===== config.mk =====
export PLATFORM = asap7
export DESIGN_NAME = instr_prefetch_queue
export DESIGN_NICKNAME = d
export VERILOG_FILES = /design/src/rtl/instr_prefetch_queue.sv
export SDC_FILE = /design/constraint.sdc
export NUM_CORES = 1
export LEC_CHECK = 0
export BUFFER_PORTS_ARGS = -buffer_cell BUFx2_ASAP7_75t_R
export CAP_MARGIN = 20
export CORE_MARGIN = 2
export CORE_UTILIZATION = 40
export CORNER = WC
export CTS_BUF_LIST = BUFx4_ASAP7_75t_R BUFx8_ASAP7_75t_R
export DETAILED_ROUTE_END_ITERATION = 12
export GPL_ROUTABILITY_DRIVEN = 1
export PLACE_DENSITY = 0.61
export SLEW_MARGIN = 10
export SYNTH_ARGS = -nofsm -noshare
export SYNTH_HDL_FRONTEND = slang
export SYNTH_SLANG_ARGS = --single-unit

===== constraint.sdc =====
# times in ps, capacitances in fF
create_clock -name clk -period 1080 [get_ports clk]
set_clock_uncertainty 15 [all_clocks]
set_input_delay 0 -clock clk [delete_from_list [all_inputs] [get_ports clk]]
set_output_delay 0 -clock clk [all_outputs]
set_load 0.5 [all_outputs]

===== src/rtl/instr_prefetch_queue.sv =====
`default_nettype none
// ============================================================================
// Module   : instr_prefetch_queue
// Brief    : ROM instruction prefetcher with a PC-tagged FIFO, valid/ready
//            output and redirect flush. Optional macro PREFETCH_PERF_EN adds
//            a saturating count of words discarded by redirects.
// Revision : 1.0 - initial release
// ============================================================================
module instr_prefetch_queue #(
    parameter int                DEPTH    = 4,
    parameter int                ADDR_W   = 6,
    parameter int                DATA_W   = 16,
    parameter logic [ADDR_W-1:0] RESET_PC = '0
) (
    input  logic              clk,
    input  logic              reset,
    output logic [ADDR_W-1:0] address_to_rom,
    output logic              enable_to_rom,
    input  logic [DATA_W-1:0] data_from_rom,
    output logic [DATA_W-1:0] instr_out,
    output logic [ADDR_W-1:0] instr_pc,
    output logic              instr_valid,
    input  logic              instr_ready,
    input  logic              redirect,
    input  logic [ADDR_W-1:0] redirect_addr
`ifdef PREFETCH_PERF_EN
    ,
    output logic [7:0]        perf_flush_count
`endif
);

    localparam int PTR_W = (DEPTH > 1) ? $clog2(DEPTH) : 1;
    localparam int CNT_W = PTR_W + 1;

    logic [DATA_W-1:0] r_mem_data [DEPTH];
    logic [ADDR_W-1:0] r_mem_pc   [DEPTH];
    logic [PTR_W-1:0]  r_wr_ptr;
    logic [PTR_W-1:0]  r_rd_ptr;
    logic [CNT_W-1:0]  r_count;
    logic              r_inflight;
    logic [ADDR_W-1:0] r_fetch_pc;
    logic [ADDR_W-1:0] r_tag_pc;

    logic [CNT_W-1:0]  w_occ;
    logic              w_issue;
    logic              w_push;
    logic              w_pop;

    // Occupancy counts the in-flight read so the FIFO can never overflow.
    assign w_occ   = r_count + {{(CNT_W-1){1'b0}}, r_inflight};
    assign w_issue = !reset && !redirect && (w_occ < CNT_W'(DEPTH));
    assign w_push  = r_inflight;
    assign w_pop   = instr_valid && instr_ready;

    assign enable_to_rom  = w_issue;
    assign address_to_rom = r_fetch_pc;
    assign instr_valid    = (r_count != '0);
    assign instr_out      = r_mem_data[r_rd_ptr];
    assign instr_pc       = r_mem_pc[r_rd_ptr];

    always_ff @(posedge clk) begin
        if (reset) begin
            r_fetch_pc <= RESET_PC;
            r_tag_pc   <= '0;
            r_inflight <= 1'b0;
            r_count    <= '0;
            r_wr_ptr   <= '0;
            r_rd_ptr   <= '0;
            for (int i = 0; i < DEPTH; i++) begin
                r_mem_data[i] <= '0;
                r_mem_pc[i]   <= '0;
            end
        end else if (redirect) begin
            // Dropping inflight discards the response that lands next cycle.
            r_fetch_pc <= redirect_addr;
            r_inflight <= 1'b0;
            r_count    <= '0;
            r_wr_ptr   <= '0;
            r_rd_ptr   <= '0;
        end else begin
            r_inflight <= w_issue;
            if (w_issue) begin
                r_fetch_pc <= r_fetch_pc + 1'b1;
                r_tag_pc   <= r_fetch_pc;
            end
            if (w_push) begin
                r_mem_data[r_wr_ptr] <= data_from_rom;
                r_mem_pc[r_wr_ptr]   <= r_tag_pc;
                r_wr_ptr             <= r_wr_ptr + 1'b1;
            end
            if (w_pop) begin
                r_rd_ptr <= r_rd_ptr + 1'b1;
            end
            case ({w_push, w_pop})
                2'b10:   r_count <= r_count + 1'b1;
                2'b01:   r_count <= r_count - 1'b1;
                default: r_count <= r_count;
            endcase
        end
    end

`ifdef PREFETCH_PERF_EN
    localparam int SUM_W = (CNT_W > 8) ? CNT_W + 1 : 9;

    logic [7:0]       r_perf;
    logic [SUM_W-1:0] w_perf_sum;

    assign w_perf_sum       = SUM_W'(r_perf) + SUM_W'(w_occ);
    assign perf_flush_count = r_perf;

    always_ff @(posedge clk) begin
        if (reset) begin
            r_perf <= 8'h00;
        end else if (redirect) begin
            r_perf <= (w_perf_sum > SUM_W'(255)) ? 8'hFF : w_perf_sum[7:0];
        end
    end
`endif

endmodule
`default_nettype wire


==> flow_summary_export.csv, run 1 <==
group,metric,value,unit
outcome,outcome,"finished, final reports clean",
logic_synthesis,synth-seq-area-share,0.421,
route,drt_first_iter_violations,122,
placed_design,io_buffer_count,55,
timing,slew-limit-headroom,0.163,
power_and_ir_drop,vdd_drop_max,0.701,mV
floorplanning,die_w,17.8,um
setup_path,r2r-start,"r_inflight",
global_route,grt.total_usage,0.0613,
clock_tree,postCtsSetupRepairBufs,0,
cells_and_area,final_net_count,757,
floorplanning,num_io_pins,56,
setup_path,r2r_worst_path_depth,4,
setup_path,required_time_reported_for_the_critical_path_endpoint,1065,ps
route,totalWireLength,1620,um
setup_path,crit_path_start_kind,"flop",
route,viasPerCell,6.72,
logic_synthesis,syn-mean-instance-area,0.127,um^2
logic_synthesis,yosys.area.top_type,"DFFHQNx1_ASAP7_75t_R",
cells_and_area,num_antenna_cells,0,
logic_synthesis,ys_top_cells_by_area,"DFFHQNx1_ASAP7_75t_R 42%, AO21x1_ASAP7_75t_R 11%, OAI21x1_ASAP7_75t_R 7.0%",
placed_design,placed_cells_incl_taps,712,
timing,setup_tns,0,ps
setup_path,crit-reg2reg-capture,"r_mem_data[1][13]",
route,drt_pre_antenna_iters,4,
setup_path,critical_path.top_delay_family,"buffers and inverters",
logic_synthesis,yosysWarnings,1,
global_route,grt_overflow_total,0,
route,ant_nets,0,
setup_path,critical_path_buf_inv_count,2,
power_and_ir_drop,totalPowerFinal,0.000169,W
setup_path,cpPeakStageDelay,200,ps
floorplanning,design.die.area,317,um^2
clock_tree,cts.reportedPaths.clkPinSlew,46,ps
clock_tree,holdBufCountCts,101,
route,m4WireLength,126,um
timing,hold_viol,0,
placed_design,routabilityCongestion,0.544,
logic_synthesis,synthesis.area,76.2,um^2
route,vias,5620,
setup_path,path_max_fanout,50,
power_and_ir_drop,power_leakage,1240,nW
clock_tree,cts.sinks,110,
cells_and_area,signed_area_change_from_the_synthesized_netlist_to_the_final_layout,16.9,%
clock_tree,ctsRootBufferMaster,"BUFx4_ASAP7_75t_R",
setup_path,worst_path_max_delay_cell,"DFFHQNx3_ASAP7_75t_R",
floorplanning,initial_core_util,0.412,
clock_tree,tritoncts,"built",
route,route.detailed.wl_per_inst,1.94,um
clock_tree,clkLatencyLatePin,97,ps
timing,timing.final.max_slew_violations,0,
route,drt-m2-wl,690,um
clock_tree,cts_buffers,9,
timing,final-setup-viol-count,0,
cells_and_area,drive_gt1_frac,0.376,
placed_design,dp_hpwl,1030,um
setup_path,critical-path-top-cell-by-count,"BUFx2_ASAP7_75t_R",
setup_path,timing.critical_path.depth,5,
floorplanning,area_of_the_core,185,um^2
setup_path,crit_chain,"BUFx2 -> NAND2x1 -> OA211x2 -> AO21x1 -> BUFx2",
setup_path,timing.critical_path.arrival,663,ps
setup_path,timing.setup.critical_path_class,"flop to output pin",
global_route,via_count_of_the_first_global_routing_pass,5128,
setup_path,crit_path_end_kind,"output pin",
logic_synthesis,ys_types,31,
global_route,grt_first_pass_wirelength,2590,um
min_path,min-delay-path-class,"primary input to flop",
logic_synthesis,post_synth_inst_count,602,
timing,rsz0062_at_grt,"false",
route,drt_drc_violations_left,0,
power_and_ir_drop,power.density_cell_area,1900,nW/um^2
logic_synthesis,synth.ff_latch_count,110,
setup_path,destination_of_the_critical_timing_path,"instr_pc[0]",
cells_and_area,final_cell_count_no_fill,836,
clock_tree,max-clock-path-buffers,2,
route,routed-wl-m3,779,um
logic_synthesis,synth_largest_type_area_fraction,0.421,
clock_tree,cts-htree-levels,3,
job,drv.max_cap_violation_count,0,
timing,worst-slew-pin-transition,268,ps
clock_tree,ctsResizeCount,0,
timing,achievable-frequency,1470,MHz
setup_path,ff2ff_setup_slack,509,ps
timing,final_min_period_over_clock_period,0.628,
timing,min_period,678,ps
floorplanning,placementRows,50,
logic_synthesis,synth_nets,628,
floorplanning,die_height,17.8,um
global_route,grt_max_degree,51,
==> metrics by stage <==
stage,hold WS [ps],setup slack [ps],area [um^2],util
final,4.35,402,89.1,0.481
after global routing,0.102,368,89.1,0.481
after CTS,0.235,407,88.5,0.478
after detailed placement,31.6,524,79.4,0.429
after global placement,31.5,523,79.4,0.429
after floorplan,-2.28,686,76.2,-
==> metal layers <==
layer  up-vias  GRT usage  share of wire
M2        3033      0.145           0.43
M6           0          0              0
M7           -          0              0
M5           0     0.0110          0.015
M4          28     0.0204          0.078
M1        2306          -              -
M3         253      0.120           0.48
==> cell families (layout without fill, tap and decap cells) <==
kind of cell / after synthesis / after routing / synth area share
simple gates: 148 / 148 / 0.175
buf+inv: 121 / 255 / 0.0968
compound gates: 216 / 216 / 0.293
xor+xnor: 7 / 7 / 0.0147
flops: 110 / 110 / 0.421
==> worst min path at each step <==
stage,to,cells after the start,from,slack [ps]
2_1_floorplan,r_mem_data[0][0],1,data_from_rom[0],-2
3_3_place_gp,r_mem_data[0][13],2,data_from_rom[13],32
3_5_place_dp,r_mem_data[0][13],2,data_from_rom[13],32
4_1_cts,r_mem_data[1][5],5,data_from_rom[5],0.2
5_1_grt,r_mem_data[2][9],5,data_from_rom[9],0.1
6_report,r_mem_data[1][9],5,data_from_rom[9],4
==> power by group <==
part	switching (W)	leakage [nW]	internal, W
clock	0.0000299	27.9	0.0000201
sequential	0.00000185	283	0.0000969
combinational	0.00000896	933	0.0000102
==> cells in the mapped netlist (all sizes together) <==
cell type    n
XOR2         1
AOI211       5
AO32         5
NAND3        1
BUF         54
OAI21       46
OR5          3
AO21        93
AND3        48
AND4         4
XNOR2        6
AOI21        2
OA33         1
INV         67
NOR2        31
AND5         2
OA21        36
OR4          2
OR2          1
AO221        1
OA211       27
NAND2       24
AND2        11
DFFHQN     110
OR3         21
==> sequential cells by signal (all words and copies together), names as in the netlist, named ones only <==
| register | flops |
|---|---|
| r_inflight | 1 |
| r_tag_pc | 6 |
| r_count | 3 |
| r_mem_data | 64 |
| r_rd_ptr | 2 |
| r_wr_ptr | 2 |
| address_to_rom | 6 |
| r_mem_pc | 24 |
==> worst reg2reg max path, stage delays in order (launching register included) <==
cell and delay (ps):
DFFHQNx1_ASAP7_75t_R 150, OR5x1_ASAP7_75t_R 138, BUFx2_ASAP7_75t_R 149, OA21x2_ASAP7_75t_R 74, BUFx2_ASAP7_75t_R 27
==> cells in the final DEF (no fill, tap or decap), drive strengths merged <==
cell,Yosys,layout
OR5,3,3
OR3,21,21
NOR2,31,31
AO221,1,1
XOR2,1,1
OAI21,46,46
INV,67,70
BUF,54,185
AND5,2,2
DFFHQN,110,110
NAND2,24,24
OR2,1,1
AND2,11,11
OA21,36,36
AND3,48,48
AO21,93,93
AOI211,5,5
AO32,5,5
AOI21,2,2
OA33,1,1
OR4,2,2
AND4,4,4
XNOR2,6,6
OA211,27,27
NAND3,1,1
==> cell type report <==
| class | count | area (um^2) |
|---|---|---|
| clock buffers | 13 | 1.47 |
| clock inverters | 3 | 0.219 |
| fillers | 962 | 96.0 |
| inverters | 67 | 2.95 |
| multi-input cells | 371 | 36.8 |
| flip-flops and latches | 110 | 32.1 |
| well taps | 100 | 2.92 |
| repair buffers | 172 | 12.7 |
Power figures use the tool's default switching activity.
==> run 2: changes to the inputs <==
- clock period: 1080 -> 700 ps (I/O delays scaled with it)
==> flow_summary_export.csv, run 2 (synthesized netlist as in run 1, its figures left out) <==
group,metric,value,unit
outcome,outcome,"finished, final reports clean",
power_and_ir_drop,power.density_cell_area,2850,nW/um^2
timing,hold_viol,0,
clock_tree,clkLatencyLatePin,99,ps
min_path,hold_path_startpoint,"data_from_rom[10]",
clock_tree,cts.reportedPaths.clkPinSlew,44,ps
floorplanning,placementRows,50,
route,drt_drc_violations_left,0,
setup_path,crit-reg2reg-capture,"r_mem_data[1][14]",
route,totalWireLength,1620,um
route,viasPerCell,6.78,
route,drt_first_iter_violations,184,
floorplanning,initial_core_util,0.412,
clock_tree,tritoncts,"built",
global_route,grt_max_degree,42,
timing,slew-limit-headroom,0.230,
power_and_ir_drop,vdd_drop_max,1.10,mV
setup_path,crit_path_end_kind,"output pin",
global_route,via_count_of_the_first_global_routing_pass,5282,
clock_tree,ctsRootBufferMaster,"BUFx4_ASAP7_75t_R",
timing,final-setup-viol-count,0,
power_and_ir_drop,power_leakage,1270,nW
clock_tree,cts.sinks,110,
setup_path,crit_chain,"BUFx2 -> INVx1 -> OA211x2 -> AO21x1 -> BUFx2",
cells_and_area,final_net_count,765,
cells_and_area,num_antenna_cells,0,
floorplanning,die_height,17.8,um
placed_design,placed_cells_incl_taps,712,
route,routed-wl-m3,806,um
cells_and_area,final_cell_count_no_fill,844,
setup_path,ff2ff_setup_slack,191,ps
timing,rsz0062_at_grt,"false",
placed_design,routabilityCongestion,0.543,
route,drt_pre_antenna_iters,3,
setup_path,cpPeakStageDelay,126,ps
setup_path,worst_path_max_delay_cell,"INVx1_ASAP7_75t_R",
setup_path,critical_path_buf_inv_count,3,
placed_design,dp_hpwl,1010,um
setup_path,path_max_fanout,23,
cells_and_area,number_of_flip_flops_under_the_largest_register_name,64,
clock_tree,max-clock-path-buffers,2,
setup_path,r2r_worst_path_depth,6,
job,drv.max_cap_violation_count,0,
route,ant_nets,0,
cells_and_area,signed_area_change_from_the_synthesized_netlist_to_the_final_layout,18.0,%
timing,final_min_period_over_clock_period,0.844,
setup_path,crit_path_start_kind,"flop",
setup_path,critical_path.top_delay_family,"buffers and inverters",
cells_and_area,layout_common_cells,"170 x BUFx2_ASAP7_75t_R, 109 x DFFHQNx1_ASAP7_75t_R, 93 x AO21x1_ASAP7_75t_R",
clock_tree,cts-htree-levels,3,
route,route.detailed.wl_per_inst,1.92,um
floorplanning,die_w,17.8,um
route,vias,5721,
route,m4WireLength,116,um
placed_design,io_buffer_count,55,
floorplanning,area_of_the_core,185,um^2
min_path,hold_path_depth,5,
timing,timing.final.max_slew_violations,0,
timing,setup_tns,0,ps
timing,min_period,591,ps
setup_path,critical-path-top-cell-by-count,"BUFx2_ASAP7_75t_R",
timing,worst-slew-pin-transition,246,ps
clock_tree,postCtsSetupRepairBufs,0,
route,drt-m2-wl,672,um
min_path,min-delay-path-class,"primary input to flop",
global_route,grt_first_pass_wirelength,2560,um
timing,achievable-frequency,1690,MHz
min_path,min_to,"r_mem_data[1][10]",
setup_path,timing.critical_path.arrival,576,ps
floorplanning,design.die.area,317,um^2
cells_and_area,drive_gt1_frac,0.383,
global_route,grt_overflow_total,0,
cells_and_area,regMostFlops,"r_mem_data",
setup_path,timing.setup.critical_path_class,"flop to output pin",
setup_path,required_time_reported_for_the_critical_path_endpoint,685,ps
cells_and_area,reg_top3,"r_mem_data: 64 flops, r_mem_pc: 24 flops",
setup_path,r2r-start,"r_wr_ptr[1]",
global_route,grt.total_usage,0.0610,
cells_and_area,fill_cells,960,
clock_tree,cts_buffers,9,
cells_and_area,mostFrequentLayoutCell,"BUFx2_ASAP7_75t_R",
floorplanning,num_io_pins,56,
==> run 2: cell types whose count changed in the layout (fill, tap and decap cells not counted), moves of 2 or more <==
cell	before	now
BUFx6f_ASAP7_75t_R	2	6
BUFx4f_ASAP7_75t_R	0	2
BUFx4_ASAP7_75t_R	11	9
INVx2_ASAP7_75t_R	2	4
==> run 2: routing by layer <==
layer / global-route usage / up-vias / share of wire
M1: - / 2322 / -
M2: 0.136 / 3134 / 0.42
M3: 0.126 / 237 / 0.50
M4: 0.0222 / 28 / 0.072
M5: 0.00954 / 0 / 0.015
M6: 0 / 0 / 0
M7: 0 / - / 0
==> run 2: worst max path at each step <==
stage	from	to	slack (ps)	cells after the start
global placement	r_inflight	r_mem_pc[0][0]	228	4
CTS	flop	instr_pc[3]	108	5
global route	flop	instr_pc[5]	81	5
floorplan	r_inflight	r_mem_data[1][10]	306	6
finish	flop	instr_pc[5]	109	5
detailed placement	r_inflight	r_mem_pc[0][0]	218	4
==> run 2: through the flow <==
stage | power, W | setup WS, ps | hold slack [ps] | instance area (um^2) | util
final | 0.000257 | 109 | 5.80 | 90.0 | 0.486
after global routing | 0.000264 | 80.8 | 0.618 | 90.0 | 0.486
after CTS | 0.000257 | 108 | 0.195 | 88.9 | 0.480
after detailed placement | 0.000182 | 218 | 31.9 | 79.6 | 0.430
after global placement | 0.000182 | 228 | 31.3 | 79.6 | 0.430
after floorplan | 0.000176 | 306 | -2.28 | 76.2 | -
==> run 2: layout make-up <==
cell class / count / area (um^2) / share of cell area
clock buffers: 10 / 1.09 / 0.0122
well taps: 100 / 2.92 / 0.0324
flip-flops and latches: 110 / 32.1 / 0.357
clock inverters: 6 / 0.437 / 0.00486
repair buffers: 180 / 13.7 / 0.152
inverters: 67 / 2.95 / 0.0327
multi-input cells: 371 / 36.8 / 0.409
==> run 2: worst min-delay path, delay by kind of cell <==
kind                   cells  cell delay, ps
buffers and inverters      4             108
AOI/OAI and AO/OA          1              37
==> run 2: repair_timing <==
action,4_1_cts,5_1_grt
gates resized for setup,0,0
endpoints found under the hold margin,89,5
hold buffers,107,3
setup endpoints to repair,0,0
==> run 2: report_power, final <==
group	switching (W)	total (W)	leakage, nW	internal [W]
registers	0.00000284	0.000153	283	0.000149
clock network	0.0000479	0.0000727	24.5	0.0000248
logic	0.0000141	0.0000312	960	0.0000162
total	0.0000648	0.000257	1270	0.000190
==> run 3: changes to the inputs <==
- clock period: 700 -> 615 ps (I/O delays scaled with it)
==> flow_summary_export.csv, run 3 (synthesized netlist as in run 1, its figures left out) <==
group,metric,value,unit
outcome,outcome,"finished, final reports clean",
clock_tree,cts.sinks,110,
setup_path,ff2ff_setup_slack,116,ps
clock_tree,ctsResizeCount,0,
placed_design,post_dp_cell_area,79.7,um^2
cells_and_area,final_net_count,755,
setup_path,crit-reg2reg-capture,"r_mem_data[0][0]",
power_and_ir_drop,power.density_cell_area,3230,nW/um^2
floorplanning,die_height,17.8,um
timing,setup_tns,0,ps
setup_path,crit_chain,"BUFx5 -> NAND2x1 -> OA211x2 -> AO21x1 -> BUFx2",
cells_and_area,mostFrequentLayoutCell,"BUFx2_ASAP7_75t_R",
min_path,min-delay-path-class,"primary input to flop",
floorplanning,placementRows,50,
job,drv.max_cap_violation_count,0,
min_path,min_to,"r_mem_data[1][0]",
route,viasPerCell,6.88,
clock_tree,tritoncts,"built",
clock_tree,cts.reportedPaths.clkPinSlew,44,ps
placed_design,routabilityCongestion,0.541,
cells_and_area,number_of_flip_flops_under_the_largest_register_name,64,
floorplanning,area_of_the_core,185,um^2
setup_path,timing.critical_path.arrival,518,ps
timing,hold_viol,0,
cells_and_area,num_antenna_cells,0,
route,vias,5731,
setup_path,crit_path_end_kind,"output pin",
cells_and_area,reg_top3,"r_mem_data: 64 flops, r_mem_pc: 24 flops",
route,drt_pre_antenna_iters,6,
route,route.detailed.wl_per_inst,1.95,um
floorplanning,design.die.area,317,um^2
global_route,grt.total_usage,0.0613,
global_route,grt_max_degree,39,
clock_tree,clkLatencyLatePin,99,ps
power_and_ir_drop,power_leakage,1240,nW
setup_path,worst_path_max_delay_cell,"DFFHQNx3_ASAP7_75t_R",
floorplanning,initial_core_util,0.412,
setup_path,required_time_reported_for_the_critical_path_endpoint,600,ps
cells_and_area,drive_gt1_frac,0.374,
setup_path,cpPeakStageDelay,168,ps
floorplanning,num_io_pins,56,
power_and_ir_drop,vdd_drop_max,1.43,mV
timing,achievable-frequency,1880,MHz
global_route,grt_overflow_total,0,
timing,slew-limit-headroom,0.200,
min_path,hold_path_startpoint,"data_from_rom[0]",
route,ant_nets,0,
placed_design,dp_hpwl,1030,um
timing,min_period,533,ps
power_and_ir_drop,totalPowerFinal,0.000287,W
global_route,via_count_of_the_first_global_routing_pass,5368,
route,drt_first_iter_violations,117,
setup_path,path_max_fanout,30,
timing,finalHoldWorstSlack,4.80,ps
placed_design,io_buffer_count,55,
timing,worst-slew-pin-transition,256,ps
floorplanning,die_w,17.8,um
clock_tree,cts-htree-levels,3,
clock_tree,ctsRootBufferMaster,"BUFx4_ASAP7_75t_R",
setup_path,r2r_worst_path_depth,5,
cells_and_area,regMostFlops,"r_mem_data",
timing,final-setup-viol-count,0,
route,totalWireLength,1620,um
timing,timing.final.max_slew_violations,0,
timing,final_min_period_over_clock_period,0.867,
cells_and_area,layout.cell_area.non_filler,88.9,um^2
route,drt_drc_violations_left,0,
timing,rsz0062_at_grt,"false",
global_route,grt_first_pass_wirelength,2600,um
clock_tree,cts_buffers,9,
clock_tree,max-clock-path-buffers,2,
cells_and_area,signed_area_change_from_the_synthesized_netlist_to_the_final_layout,16.6,%
setup_path,r2r-start,"r_inflight",
cells_and_area,post-route-util,0.480,
min_path,hold_path_depth,5,
setup_path,crit_path_start_kind,"flop",
cells_and_area,layout_common_cells,"162 x BUFx2_ASAP7_75t_R, 109 x DFFHQNx1_ASAP7_75t_R, 93 x AO21x1_ASAP7_75t_R",
setup_path,timing.setup.critical_path_class,"flop to output pin",
[run 3: layout make-up]
| class | count | area (um^2) |
|---|---|---|
| clock buffers | 10 | 1.09 |
| fillers | 999 | 96.3 |
| inverters | 67 | 2.95 |
| repair buffers | 170 | 12.7 |
| well taps | 100 | 2.92 |
| clock inverters | 5 | 0.306 |
| flip-flops and latches | 110 | 32.1 |
| multi-input cells | 371 | 36.8 |
[run 3: worst max-delay path: cells and delay by family (launching register included)]
family          cells  cell delay [ps]
flops               1              168
buf+inv             2              127
compound gates      2               91
simple gates        1               21
[run 3: worst max path at each step]
| stage | cells past startpoint | to | slack (ps) | from |
|---|---|---|---|---|
| finish | 5 | instr_out[8] | 82 | flop |
| global route | 5 | instr_out[7] | 61 | flop |
| CTS | 5 | instr_out[8] | 85 | flop |
| detailed placement | 5 | r_mem_pc[0][0] | 154 | r_inflight |
| global placement | 4 | r_mem_data[3][9] | 162 | r_inflight |
| floorplan | 6 | r_mem_data[1][10] | 221 | r_inflight |
[run 3: per-layer routing]
layer	routed length (um)	part of all wire	vias up	track usage
M1	-	-	2301	-
M2	686	0.42	3142	0.141
M3	793	0.49	261	0.124
M4	116	0.071	27	0.0221
M5	26	0.016	0	0.0102
M6	0	0	0	0
M7	0	0	-	0
[run 3: what timing repair did]
| action | CTS | global route |
|---|---|---|
| setup buffers | 0 | 0 |
| hold buffers | 95 | 8 |
| endpoints found under the hold margin | 88 | 11 |
[run 3: stage by stage]
step / cells / setup slack, ps
floorplan: 602 / 221
global placement: 713 / 162
detailed placement: 713 / 154
CTS: 823 / 85.1
global route: 833 / 60.7
finish: 833 / 81.9
[run 3: power breakdown]
part	total, W	internal (W)	switching [W]
Sequential	0.000174	0.000170	0.00000325
Clock	0.0000792	0.0000270	0.0000522
Combinational	0.0000345	0.0000178	0.0000157
Total	0.000287	0.000215	0.0000712
